[config.mk]
export PLATFORM = asap7
export DESIGN_NAME = wb_mem_arbiter
export DESIGN_NICKNAME = d
export VERILOG_FILES = /design/src/rtl/wb_arb_pkg.sv /design/src/rtl/wb_arb_wdog.sv /design/src/rtl/wb_mem_arbiter.sv
export SDC_FILE = /design/constraint.sdc
export NUM_CORES = 1
export LEC_CHECK = 0
export ABC_AREA = 1
export CAP_MARGIN = 0
export CORE_AREA = 1 1 8.9 7.5
export CORNER = WC
export DETAILED_ROUTE_END_ITERATION = 10
export DIE_AREA = 0 0 9.9 8.5
export DONT_BUFFER_PORTS = 1
export GPL_TIMING_DRIVEN = 0
export PLACE_DENSITY = 0.81
export SYNTH_ARGS = -nofsm -noshare
export SYNTH_HDL_FRONTEND = slang
export SYNTH_SLANG_ARGS = --single-unit
[constraint.sdc]
# times in ps, capacitances in fF
create_clock -name clk -period 470 [get_ports clk]
set_input_delay 23.5 -clock clk [delete_from_list [all_inputs] [get_ports clk]]
set_output_delay 23.5 -clock clk [all_outputs]
set_load 10 [all_outputs]
[src/rtl/wb_arb_pkg.sv]
// Shared types and constants for the two-master Wishbone memory arbiter.
// State encoding, master indices and the round-robin pick helper.
package wb_arb_pkg;

  localparam int WDOG_W = 8;
  localparam int M0     = 0;
  localparam int M1     = 1;

  typedef enum logic [1:0] {
    ST_IDLE  = 2'd0,
    ST_GNT0  = 2'd1,
    ST_GNT1  = 2'd2,
    ST_ABORT = 2'd3
  } state_e;

  // last=1 means m1 held the previous grant, so m0 wins a tie
  function automatic state_e arb_pick(
    input logic c0,
    input logic c1,
    input logic last
  );
    state_e s;
    s = ST_IDLE;
    if (c0 && c1) begin
      s = last ? ST_GNT0 : ST_GNT1;
    end else if (c0) begin
      s = ST_GNT0;
    end else if (c1) begin
      s = ST_GNT1;
    end
    return s;
  endfunction

endpackage

[src/rtl/wb_arb_wdog.sv]
// Strobe-without-ack watchdog: clearable counter with a terminal-count
// expire strobe. TIMEOUT of zero never expires.
module wb_arb_wdog
  import wb_arb_pkg::*;
#(
  parameter int TIMEOUT = 16
) (
  input  logic clk,
  input  logic rst,
  input  logic clr,
  input  logic en,
  output logic expire_o
);

  logic [WDOG_W-1:0] wdog_q;
  logic [WDOG_W-1:0] wdog_d;

  always_comb begin
    wdog_d = wdog_q;
    if (clr) begin
      wdog_d = '0;
    end else if (en) begin
      wdog_d = wdog_q + 1'b1;
    end
  end

  always_ff @(posedge clk) begin
    if (rst) begin
      wdog_q <= '0;
    end else begin
      wdog_q <= wdog_d;
    end
  end

  assign expire_o = (TIMEOUT != 0) && en &&
                    (wdog_q == WDOG_W'(TIMEOUT - 1));

endmodule

[src/rtl/wb_mem_arbiter.sv]
// Two-master round-robin Wishbone arbiter in front of the data memory,
// with a watchdog that aborts a granted strobe left unacknowledged.
module wb_mem_arbiter
  import wb_arb_pkg::*;
#(
  parameter int DATA_WIDTH = 32,
  parameter int ADDR_WIDTH = 16,
  parameter int TIMEOUT    = 16
) (
  input  logic                  clk,
  input  logic                  rst,
  input  logic [ADDR_WIDTH-1:0] m0_adr_i,
  input  logic [DATA_WIDTH-1:0] m0_dat_i,
  input  logic                  m0_we_i,
  input  logic                  m0_stb_i,
  input  logic                  m0_cyc_i,
  output logic [DATA_WIDTH-1:0] m0_dat_o,
  output logic                  m0_ack_o,
  output logic                  m0_err_o,
  input  logic [ADDR_WIDTH-1:0] m1_adr_i,
  input  logic [DATA_WIDTH-1:0] m1_dat_i,
  input  logic                  m1_we_i,
  input  logic                  m1_stb_i,
  input  logic                  m1_cyc_i,
  output logic [DATA_WIDTH-1:0] m1_dat_o,
  output logic                  m1_ack_o,
  output logic                  m1_err_o,
  output logic [ADDR_WIDTH-1:0] s_adr_o,
  output logic [DATA_WIDTH-1:0] s_dat_o,
  output logic                  s_we_o,
  output logic                  s_stb_o,
  output logic                  s_cyc_o,
  input  logic [DATA_WIDTH-1:0] s_dat_i,
  input  logic                  s_ack_i,
  output logic [1:0]            gnt_o
);

  state_e     state_q, state_d;
  logic       last_q, last_d;
  logic [1:0] gnt_q, gnt_d;
  logic [1:0] err_q, err_d;
  logic       expire;
  logic       wd_en;
  logic       wd_clr;

  always_comb begin
    state_d = state_q;
    err_d   = '0;
    unique case (state_q)
      ST_IDLE: state_d = arb_pick(m0_cyc_i, m1_cyc_i, last_q);
      ST_GNT0: begin
        if (expire) begin
          state_d   = ST_ABORT;
          err_d[M0] = 1'b1;
        end else if (!m0_cyc_i) begin
          state_d = arb_pick(1'b0, m1_cyc_i, last_q);
        end
      end
      ST_GNT1: begin
        if (expire) begin
          state_d   = ST_ABORT;
          err_d[M1] = 1'b1;
        end else if (!m1_cyc_i) begin
          state_d = arb_pick(m0_cyc_i, 1'b0, last_q);
        end
      end
      ST_ABORT: begin
        if (!(last_q ? m1_cyc_i : m0_cyc_i)) begin
          state_d = arb_pick(m0_cyc_i, m1_cyc_i, last_q);
        end
      end
      default: state_d = ST_IDLE;
    endcase
    last_d = last_q;
    if (state_d == ST_GNT0 && state_q != ST_GNT0) last_d = 1'b0;
    if (state_d == ST_GNT1 && state_q != ST_GNT1) last_d = 1'b1;
    gnt_d = {state_d == ST_GNT1, state_d == ST_GNT0};
  end

  always_ff @(posedge clk) begin
    if (rst) begin
      state_q <= ST_IDLE;
      last_q  <= 1'b1;
      gnt_q   <= '0;
      err_q   <= '0;
    end else begin
      state_q <= state_d;
      last_q  <= last_d;
      gnt_q   <= gnt_d;
      err_q   <= err_d;
    end
  end

  always_comb begin
    s_adr_o = '0;
    s_dat_o = '0;
    s_we_o  = 1'b0;
    s_stb_o = 1'b0;
    s_cyc_o = 1'b0;
    if (gnt_q[M0]) begin
      s_adr_o = m0_adr_i;
      s_dat_o = m0_dat_i;
      s_we_o  = m0_we_i;
      s_stb_o = m0_stb_i;
      s_cyc_o = m0_cyc_i;
    end else if (gnt_q[M1]) begin
      s_adr_o = m1_adr_i;
      s_dat_o = m1_dat_i;
      s_we_o  = m1_we_i;
      s_stb_o = m1_stb_i;
      s_cyc_o = m1_cyc_i;
    end
  end

  assign m0_ack_o = gnt_q[M0] & s_ack_i;
  assign m1_ack_o = gnt_q[M1] & s_ack_i;
  assign m0_dat_o = gnt_q[M0] ? s_dat_i : '0;
  assign m1_dat_o = gnt_q[M1] ? s_dat_i : '0;
  assign m0_err_o = err_q[M0];
  assign m1_err_o = err_q[M1];
  assign gnt_o    = gnt_q;

  assign wd_en  = (|gnt_q) & s_stb_o & ~s_ack_i;
  assign wd_clr = ~(|gnt_q) | s_ack_i | (state_d != state_q);

  wb_arb_wdog #(
    .TIMEOUT (TIMEOUT)
  ) u_wdog (
    .clk      (clk),
    .rst      (rst),
    .clr      (wd_clr),
    .en       (wd_en),
    .expire_o (expire)
  );

endmodule

# ---- Yosys cells after proc, flatten, opt, wreduce, memory -nomap -nowiden
# Index checks and enable logic that the tools add are counted.
dict set report totals {
  reg_bits 15
  input_bits 137
  out_inout_bits 121
  elab_cells 61
}
dict set report classes {
  n_addsub 1
  eq_ne 9
  n_mux 25
  bitwise 10
  reduce_logical 10
}
# op n
set op_table {}
lappend op_table {{two-way mux 32 bit} 4}
lappend op_table {{two-way mux 16 bit} 2}
lappend op_table {{two-way mux 2 bit} 9}
lappend op_table {{OR reduction 2 bit} 5}
lappend op_table {{two-way mux 1 bit} 9}
lappend op_table {{adder 8 x 1 -> 8 bit (second input constant)} 1}
lappend op_table {{== test 8 x 4 -> 1 bit (second input constant)} 1}
lappend op_table {{one-hot mux 2 bit (4 select lines)} 1}
lappend op_table {{== test 2 bit (second input constant)} 3}
lappend op_table {{bitwise AND 1 bit} 4}
lappend op_table {{== test 2 x 1 -> 1 bit (second input constant)} 2}
lappend op_table {{logical AND 1 bit} 4}
lappend op_table {{inverter 1 bit} 4}
lappend op_table {{zero test 2 bit} 1}
lappend op_table {{!= test 2 x 1 -> 1 bit (second input constant)} 1}
lappend op_table {{!= test 2 bit} 1}
lappend op_table {{!= test 2 bit (second input constant)} 1}
lappend op_table {{OR 1 bit} 2}

# ---- Depth between registers and ports, before layout
# Gate-level depths: netlist (run 1).
dict set report logic_depth {
  word_depth 10
  depth_mapped 11
  mapped_depth_nobuf 10
}

# ---- Hierarchy
# Synthesis (run 1) repeated with hierarchy kept, for this count alone.
dict set report hier_totals {
  cells_unflattened 287
  hier_area_um2 30.122
}
# mod instances cells_each area_per_inst_um2 seq_area_each_um2
set by_module_without_submodules {}
lappend by_module_without_submodules {wb_mem_arbiter 1 239 23.882 2.041}
lappend by_module_without_submodules {wb_arb_wdog 1 48 6.240 2.333}

# ---- Worst setup path before layout (run 1)
# No wires, ideal clock.
dict set report synth_timing {
  path_kind {register to register}
  startpoint {register gnt_q[1], in the netlist gnt_o[1]}
  endpoint {register u_wdog.wdog_q[0]}
  setup_ps 10.9
  t_arrival_ps 437.4
  required_time_ps 459.1
  path_slack_ps 21.7
  stages_incl_launch_ff 11
  n_path_buf 2
  period_less_slack_ps 448.3
  path_cell_list {DFFHQNx1 BUFx6f INVx2 NAND3x1 AOI21x1 NAND2x1 AO21x2 AND2x4 AOI21x1 BUFx6f NOR3x1}
}
dict set report synth_via {
  elab_chain_cells 10
  word_cells_on_any_way 14
  cone_classes {1 x eq/ne; 5 x mux; 5 x bitwise; 3 x reduce/logical}
}
# element line_no
set synth_lines {}
lappend synth_lines {{from (decl)} wb_mem_arbiter.sv:40} ;# logic [1:0] gnt_q, gnt_d;
lappend synth_lines {{from (signal assigned)} wb_mem_arbiter.sv:89} ;# gnt_q <= gnt_d;
lappend synth_lines {{two-way mux 1 bit} wb_mem_arbiter.sv:106} ;# end else if (gnt_q[M1]) begin
lappend synth_lines {{two-way mux 1 bit} wb_mem_arbiter.sv:100} ;# if (gnt_q[M0]) begin
lappend synth_lines {{bitwise AND 1 bit (2 in a row)} wb_mem_arbiter.sv:123} ;# assign wd_en = (|gnt_q) & s_stb_o & ~s_ack_i;
lappend synth_lines {{logical AND 1 bit} wb_arb_wdog.sv:35} ;# assign expire_o = (TIMEOUT != 0) && en &&
lappend synth_lines {{two-way mux 2 bit, on equally long branches} {wb_mem_arbiter.sv:60, wb_mem_arbiter.sv:52}}
lappend synth_lines {{one-hot mux 2 bit (4 select lines)} wb_mem_arbiter.sv:49} ;# unique case (state_q)
lappend synth_lines {{!= test 2 bit} wb_mem_arbiter.sv:124} ;# assign wd_clr = ~(|gnt_q) | s_ack_i | (state_d != state_q);
lappend synth_lines {{OR 1 bit} wb_mem_arbiter.sv:124}
lappend synth_lines {{OR reduction 2 bit (no source line)} --}
lappend synth_lines {{to (signal assigned)} wb_arb_wdog.sv:31} ;# wdog_q <= wdog_d;
lappend synth_lines {{to (decl)} wb_arb_wdog.sv:15} ;# logic [WDOG_W-1:0] wdog_q;
# Several ways; a longest one is shown, not always the timed one.
# A chain may end at the register's enable or synchronous reset.

# ---- Worst setup path after layout (run 1)
dict set report layout_timing {
  startpoint {register gnt_q[1], in the netlist gnt_o[1]}
  endpoint {register u_wdog.wdog_q[4]}
}
# The elaborated chain is that of the path after synthesis.

==> Implementation_results.wiki, run 1 <==
{| class="wikitable"
! Metric !! Value
|-
| Period Utilization, post-route || 95.8%
|-
| Actual transition at the worst max-transition pin || 181 ps
|-
| Post-layout nets || 435
|-
| Sum of overflow across all layers after global routing || 0
|-
| Combinational family with the most area after synthesis || simple AND/OR/NAND/NOR gates
|-
| Max stage delay on crit path || 87 ps
|-
| Final worst path period need || 450 ps
|-
| Clock Skews || 5.99 ps
|-
| Required time reported for the critical path endpoint || 514 ps
|-
| Clock tree from TritonCTS || done
|-
| Routed wirelength normalized by instance count || 3.13 um
|-
| Number of nets produced by synthesis || 423
|-
| Seq/Total Area, Yosys || 14.3%
|-
| Post-detailed-placement cell area || 31.9 um2
|-
| Hold path startpoint || s_ack_i
|-
| Start-to-end type of the worst setup path || flop to flop
|-
| Via count of the first global-routing pass || 2,688
|-
| Setup-violating endpoint count in the final report || 0
|-
| Clock Pin Slew Worst Setup and Hold Paths || 47 ps
|-
| Max transition margin || 43.4%
|-
| Chip height || 8.50 um
|-
| Top-level port count || 258
|-
| Hold Path Stages || 4
|-
| Count of fill cells added during filler insertion || 261
|-
| Worst-Skew Late Latency || 67 ps
|-
| Antenna cell count || 0
|-
| First-pass detailed-route iteration total || 2
|-
| Max IR drop VDD || 0.00315 V
|-
| Cell taking the most area after synthesis || NOR2x1_ASAP7_75t_R
|-
| Overall power after layout || 0.234 mW
|-
| Starting density of the core || 62.8%
|-
| Number of design-rule violations left by the first detailed-router iteration || 72
|-
| HPWL Detailed || 951 um
|-
| Element type at the critical path start || flop
|-
| Number of warnings reported in the yosys synthesis log || 1
|-
| Floorplan die area || 84.2 um2
|-
| Non-Filler Cell Area, Final || 32.9 um2
|-
| Longest Clk Path Bufs || 2
|-
| Setup repair after global routing missed its margin || false
|-
| Routability congestion estimate || 0.681
|-
| Netlist Area Pre-Place || 30.6 um2
|-
| Static Leakage || 389 nW
|-
| Wire length reported by the detailed router || 1.07 mm
|-
| Maximum number of pins on one net before global-route repair || 11
|-
| Highest net fanout along the worst path || 9
|-
| Core region area || 48.6 um2
|-
| Internal reg-to-reg setup slack || 20 ps
|-
| Yosys top cell area share || 22.9%
|-
| Commonest non-fill, non-tap cells in the layout || NOR2x1_ASAP7_75t_R (80), AO22x1_ASAP7_75t_R (50), INVx1_ASAP7_75t_R (46), BUFx2_ASAP7_75t_R (26), DFFHQNx1_ASAP7_75t_R (15)
|-
| CP cell instances || BUFx6f, INVx3, NAND3x1, AOI21x1, BUFx3, NAND2x1, NOR2x1, NAND2x1, XNOR2x2, NOR3x1
|-
| GRT Util Overall || 14.2%
|-
| Die width || 9.90 um
|-
| I/O Buffers || 0
|-
| Achievable frequency || 2220 MHz
|-
| Terminus of the critical flop-to-flop path || u_wdog.wdog_q[4]$_SDFFE_PP0P_
|-
| CP most frequent cell || NAND2x1_ASAP7_75t_R
|-
| XOR/XNOR Fraction of Synth Area || 3.67%
|-
| Number of sinks handled by clock tree synthesis || 15
|-
| H-Tree Depth || 1
|-
| Path type of the worst min-delay path || input port to flop
|-
| Global-route wire length before repair || 1.43 mm
|-
| Cell area power density || 7130 nW/um2
|-
| Number of max-slew violations in the final report || 0
|-
| Kind of capture point of the worst setup path || flop
|-
| Post-Route Hold Slack || 5.63 ps
|-
| Status || finished clean
|-
| Root buffer cell || BUFx2_ASAP7_75t_R
|-
| Maximum Capacitance Violations || 0
|-
| Arrival @ worst endpoint || 494 ps
|-
| Critical register-to-register path startpoint || gnt_o[1]$_SDFF_PP0_
|-
| Register-to-Register Path Depth || 10
|-
| Share of synthesized cell area in full adder, half adder and majority cells || 0%
|-
| Fraction of the mapped netlist area in simple logic gates || 38.4%
|-
| Area growth syn-to-layout || 7.54%
|-
| Library cells used by synthesis || 28
|-
| Endpoint, Worst Hold || err_q[1]$_SDFF_PP0_
|-
| Leading cell type in the layout, fill and taps excluded || NOR2x1_ASAP7_75t_R
|-
| Clock buffer count from CTS || 3
|-
| Top area cells in the synthesized netlist || NOR2x1_ASAP7_75t_R (23%), AO22x1_ASAP7_75t_R (21%), DFFHQNx1_ASAP7_75t_R (14%)
|-
| Synthesized area per cell || 0.107 um2
|-
| Number of nets still failing antenna checks after routing || 0
|-
| Post-detailed-route via-to-cell ratio || 8.15
|-
| Share of cells above drive strength 1 || 19.5%
|-
| Standard-cell rows || 23
|-
| Syn Inst Count || 286
|-
| Post-synthesis sequential element count || 15
|-
| Total via count after detailed routing || 2,797
|-
| Share of the synthesized area in compound gates (AO/OA/AOI/OAI) || 30.3%
|-
| DRC || 0
|-
| Endpoints failing hold || 0
|-
| Cell with the biggest individual delay on the critical path || DFFHQNx1_ASAP7_75t_R
|}
==> layout make-up <==
type / instances / area, um2 / area share, %
Buffer: 20 / 1.79 / 5.46
Tap cell: 46 / 1.34 / 4.08
Multi-Input combinational cell: 202 / 22.1 / 67.3
Inverter: 49 / 2.29 / 6.97
Timing Repair Buffer: 7 / 0.525 / 1.60
Clock buffer: 4 / 0.423 / 1.29
Sequential cell: 15 / 4.37 / 13.3
==> critical path, delay by kind of cell, from the launching register on <==
family / cells / cell delay [ps]
DFF: 1 / 87
xor gates and xnor gates: 1 / 57
AOI/OAI and AO/OA: 1 / 34
buffers and inverters: 3 / 109
and+or+nand+nor: 5 / 136
==> timing repair <==
action	4_1_cts	5_1_grt
setup buffers	2	2
gates resized for setup	1	0
endpoints found under the hold margin	7	0
gates cloned	0	0
hold buffers	3	0
pin swaps	1	1
setup endpoints to repair	9	5
==> metal layers <==
layer  wire [um]  track usage (%)  vias to the layer above
M1             -                -                      956
M6             0                0                        0
M7             0                0                        -
M2           253             21.8                     1303
M3           388             23.7                      360
M4           226             13.1                      176
M5           204             13.3                        2
==> sequential cells by signal (all words and copies together), names as in the netlist <==
signal / count
err_q: 2
gnt_o: 2
last_q: 1
state_q: 2
u_wdog.wdog_q: 8
==> stage by stage <==
step	std cells	TNS, ps	util (%)	setup slack (ps)
after floorplan	286	0	-	21.7
after global placement	332	-68.7	65.6	-9.58
after detailed placement	332	-81.4	65.6	-12.0
after CTS	341	0	67.3	14.3
after global routing	343	0	67.6	11.3
final	343	0	67.6	19.8
==> cell usage after synthesis <==
master                 n
BUFx12f_ASAP7_75t_R    1
OR3x1_ASAP7_75t_R      3
AND2x4_ASAP7_75t_R     2
AO21x1_ASAP7_75t_R     5
AND3x1_ASAP7_75t_R     2
NAND3x1_ASAP7_75t_R    2
AO22x1_ASAP7_75t_R    50
BUFx6f_ASAP7_75t_R     2
OA211x2_ASAP7_75t_R    2
OA21x2_ASAP7_75t_R     3
AO21x2_ASAP7_75t_R     1
INVx2_ASAP7_75t_R      2
INVx8_ASAP7_75t_R      1
XOR2x2_ASAP7_75t_R     3
OAI21x1_ASAP7_75t_R    5
NOR2x2_ASAP7_75t_R     2
NAND2x2_ASAP7_75t_R    1
AND3x4_ASAP7_75t_R     1
NAND2x1_ASAP7_75t_R   12
BUFx2_ASAP7_75t_R     17
NOR2x1_ASAP7_75t_R    80
AOI21x1_ASAP7_75t_R    9
NOR3x1_ASAP7_75t_R     9
DFFHQNx1_ASAP7_75t_R  15
OR4x1_ASAP7_75t_R      1
INVx1_ASAP7_75t_R     46
XNOR2x2_ASAP7_75t_R    4
AND2x2_ASAP7_75t_R     5
==> kinds of logic (layout without fill, tap and decap cells) <==
family                 after synthesis  count (layout)
AND/OR/NAND/NOR                    120             120
AO/OA/AOI/OAI                       75              75
buffers and inverters               69              80
flip-flops                          15              15
XOR/XNOR                             7               7
==> where the power goes <==
| part | total, mW | switching (mW) | leakage, nW | internal [mW] |
|---|---|---|---|---|
| registers | 0.0348 | 0.00228 | 39.3 | 0.0325 |
| logic | 0.177 | 0.145 | 342 | 0.0318 |
| clock network | 0.0224 | 0.0104 | 7.07 | 0.0121 |
| total | 0.234 | 0.157 | 389 | 0.0764 |
==> how the worst max path moves through the flow <==
stage	start	to	slack [ps]	depth (start not counted)
floorplan	gnt_o[1]$_SDFF_PP0_	u_wdog.wdog_q[0]$_SDFFE_PP0P_	22	10
global placement	gnt_o[1]$_SDFF_PP0_	u_wdog.wdog_q[2]$_SDFFE_PP0P_	-10	10
detailed placement	gnt_o[1]$_SDFF_PP0_	u_wdog.wdog_q[2]$_SDFFE_PP0P_	-12	9
CTS	gnt_o[1]$_SDFF_PP0_	u_wdog.wdog_q[2]$_SDFFE_PP0P_	14	10
global route	gnt_o[1]$_SDFF_PP0_	u_wdog.wdog_q[2]$_SDFFE_PP0P_	11	10
finish	gnt_o[1]$_SDFF_PP0_	u_wdog.wdog_q[4]$_SDFFE_PP0P_	20	10
Power figures use the tool's default switching activity.
==> run 2: changes to the inputs <==
--- a/config.mk
+++ b/config.mk
@@ -9,6 +9,7 @@
 export CAP_MARGIN = 0
 export CORE_AREA = 1 1 8.9 7.5
 export CORNER = WC
+export CTS_BUF_LIST = BUFx16f_ASAP7_75t_R
 export DETAILED_ROUTE_END_ITERATION = 10
 export DIE_AREA = 0 0 9.9 8.5
 export DONT_BUFFER_PORTS = 1
==> Implementation_results.wiki, run 2 (synthesized netlist as in run 1, its figures left out) <==
{| class="wikitable"
! Metric !! Value
|-
| Start-to-end type of the worst setup path || flop to flop
|-
| Setup-violating endpoint count in the final report || 0
|-
| Number of standard cells in the layout, taps in and fillers out || 339
|-
| Placed cells || 332
|-
| Root buffer cell || BUFx16f_ASAP7_75t_R
|-
| Post-detailed-placement cell area || 31.9 um2
|-
| Utilization after layout || 68.2%
|-
| HPWL Detailed || 951 um
|-
| Sum of overflow across all layers after global routing || 0
|-
| Wire length reported by the detailed router || 1.06 mm
|-
| Core region area || 48.6 um2
|-
| Starting density of the core || 62.8%
|-
| Area growth syn-to-layout || 8.49%
|-
| Number of nets still failing antenna checks after routing || 0
|-
| Floorplan die area || 84.2 um2
|-
| Cell area power density || 7830 nW/um2
|-
| Hold path startpoint || rst
|-
| GRT Util Overall || 14.2%
|-
| Status || finished clean
|-
| Combined buffer and inverter count along the critical path || 3
|-
| Path type of the worst min-delay path || input port to flop
|-
| I/O Buffers || 0
|-
| Number of sinks handled by clock tree synthesis || 15
|-
| Number of max-slew violations in the final report || 0
|-
| Critical register-to-register path startpoint || gnt_o[1]$_SDFF_PP0_
|-
| Worst-Skew Late Latency || 50 ps
|-
| H-Tree Depth || 1
|-
| Period Utilization, post-route || 96.9%
|-
| Endpoint, Worst Hold || state_q[1]$_SDFF_PP0_
|-
| Post-layout nets || 431
|-
| Final worst path period need || 455 ps
|-
| Total via count after detailed routing || 2,718
|-
| Cell with the biggest individual delay on the critical path || DFFHQNx1_ASAP7_75t_R
|-
| Clock Skews || 1.51 ps
|-
| WL M2 || 245 um
|-
| Max transition margin || 43.1%
|-
| Actual transition at the worst max-transition pin || 182 ps
|-
| Max stage delay on crit path || 77 ps
|-
| Arrival @ worst endpoint || 495 ps
|-
| Required time reported for the critical path endpoint || 509 ps
|-
| Overall power after layout || 0.260 mW
|-
| Highest net fanout along the worst path || 9
|-
| Register-to-Register Path Depth || 10
|-
| M3 wire len || 387 um
|-
| Register with the highest flop count || u_wdog.wdog_q
|-
| Number of design-rule violations left by the first detailed-router iteration || 85
|-
| Standard-cell rows || 23
|-
| Antenna cell count || 0
|-
| Setup repair after global routing missed its margin || false
|-
| Leading cell type in the layout, fill and taps excluded || NOR2x1_ASAP7_75t_R
|-
| Non-Filler Cell Area, Final || 33.2 um2
|-
| Hold Path Stages || 2
|-
| CP cell instances || BUFx6f, INVx3, NAND3x1, AOI21x1, NAND2x1, AO21x2, AND2x4, AOI21x1, BUFx6f, NOR3x1
|-
| Clock tree from TritonCTS || done
|-
| Chip height || 8.50 um
|-
| Share of cells above drive strength 1 || 18.4%
|-
| Terminus of the critical flop-to-flop path || u_wdog.wdog_q[2]$_SDFFE_PP0P_
|-
| Endpoints failing hold || 0
|-
| Kind of capture point of the worst setup path || flop
|-
| Routability congestion estimate || 0.681
|-
| Routed wirelength normalized by instance count || 3.14 um
|-
| Die width || 9.90 um
|-
| Clock Pin Slew Worst Setup and Hold Paths || 14 ps
|-
| Post-detailed-route via-to-cell ratio || 8.02
|-
| Static Leakage || 396 nW
|-
| Commonest non-fill, non-tap cells in the layout || NOR2x1_ASAP7_75t_R (80), AO22x1_ASAP7_75t_R (50), INVx1_ASAP7_75t_R (46), BUFx2_ASAP7_75t_R (20), DFFHQNx1_ASAP7_75t_R (15)
|-
| Crit path from || gnt_o[1]$_SDFF_PP0_
|-
| Maximum Capacitance Violations || 0
|-
| Amount of wire on M4 after detailed routing || 228 um
|-
| Number of flip-flops in the largest register || 8
|-
| Top-level port count || 258
|-
| Clock buffer count from CTS || 3
|-
| Maximum number of pins on one net before global-route repair || 11
|-
| Max IR drop VDD || 0.00335 V
|-
| Internal reg-to-reg setup slack || 15 ps
|-
| Cell family with the largest share of critical-path delay || compound AO/OA/AOI/OAI gates
|-
| Longest Clk Path Bufs || 2
|-
| Via count of the first global-routing pass || 2,679
|-
| First-pass detailed-route iteration total || 2
|-
| Global-route wire length before repair || 1.43 mm
|-
| Achievable frequency || 2200 MHz
|-
| DRC || 0
|-
| Element type at the critical path start || flop
|}
## run 2: worst max-delay path by stage
| stage | endpoint | slack [ps] | depth (start not counted) |
|---|---|---|---|
| detailed placement | u_wdog.wdog_q[2]$_SDFFE_PP0P_ | -12 | 9 |
| global route | u_wdog.wdog_q[2]$_SDFFE_PP0P_ | 5 | 10 |
| floorplan | u_wdog.wdog_q[0]$_SDFFE_PP0P_ | 22 | 10 |
| CTS | u_wdog.wdog_q[2]$_SDFFE_PP0P_ | 3 | 10 |
| finish | u_wdog.wdog_q[2]$_SDFFE_PP0P_ | 15 | 10 |
| global placement | u_wdog.wdog_q[2]$_SDFFE_PP0P_ | -10 | 10 |
## run 2: stage by stage
step | setup slack (ps) | TNS (ps) | hold WS [ps]
detailed placement | -12.0 | -81.4 | 19.5
global placement | -9.58 | -68.7 | 19.3
floorplan | 21.7 | 0 | 17.8
CTS | 3.20 | 0 | 9.80
finish | 14.6 | 0 | 10.3
global route | 5.20 | 0 | 12.0
## run 2: final cells by class
| cell class | count | area [um2] |
|---|---|---|
| clock buffers | 3 | 0.962 |
| repair buffers | 3 | 0.219 |
| fillers | 269 | 15.5 |
| multi-input cells | 202 | 22.1 |
| well taps | 46 | 1.34 |
| inverters | 49 | 2.29 |
| flip-flops and latches | 15 | 4.37 |
| clock inverters | 1 | 0.0583 |
| plain buffers | 20 | 1.79 |
## run 2: routing by layer
layer	vias to the layer above	track usage, %	share of wire, %
M7	-	0	0
M5	2	13.4	19
M2	1244	21.7	23
M6	0	0	0
M4	167	13.2	21
M1	948	-	-
M3	357	23.7	36
## run 2: repair_timing
item	CTS	global route
pin swaps	1	0
endpoints found under the setup margin	8	8
hold buffers	1	0
setup buffers	2	0
endpoints found under the hold margin	7	0
gates cloned	0	0
resized for setup	0	1
## run 2: power by group
group | internal, mW | switching [mW] | total [mW]
clock network | 0.0349 | 0.0131 | 0.0480
registers | 0.0331 | 0.00227 | 0.0354
logic | 0.0312 | 0.145 | 0.176
total | 0.0992 | 0.160 | 0.260
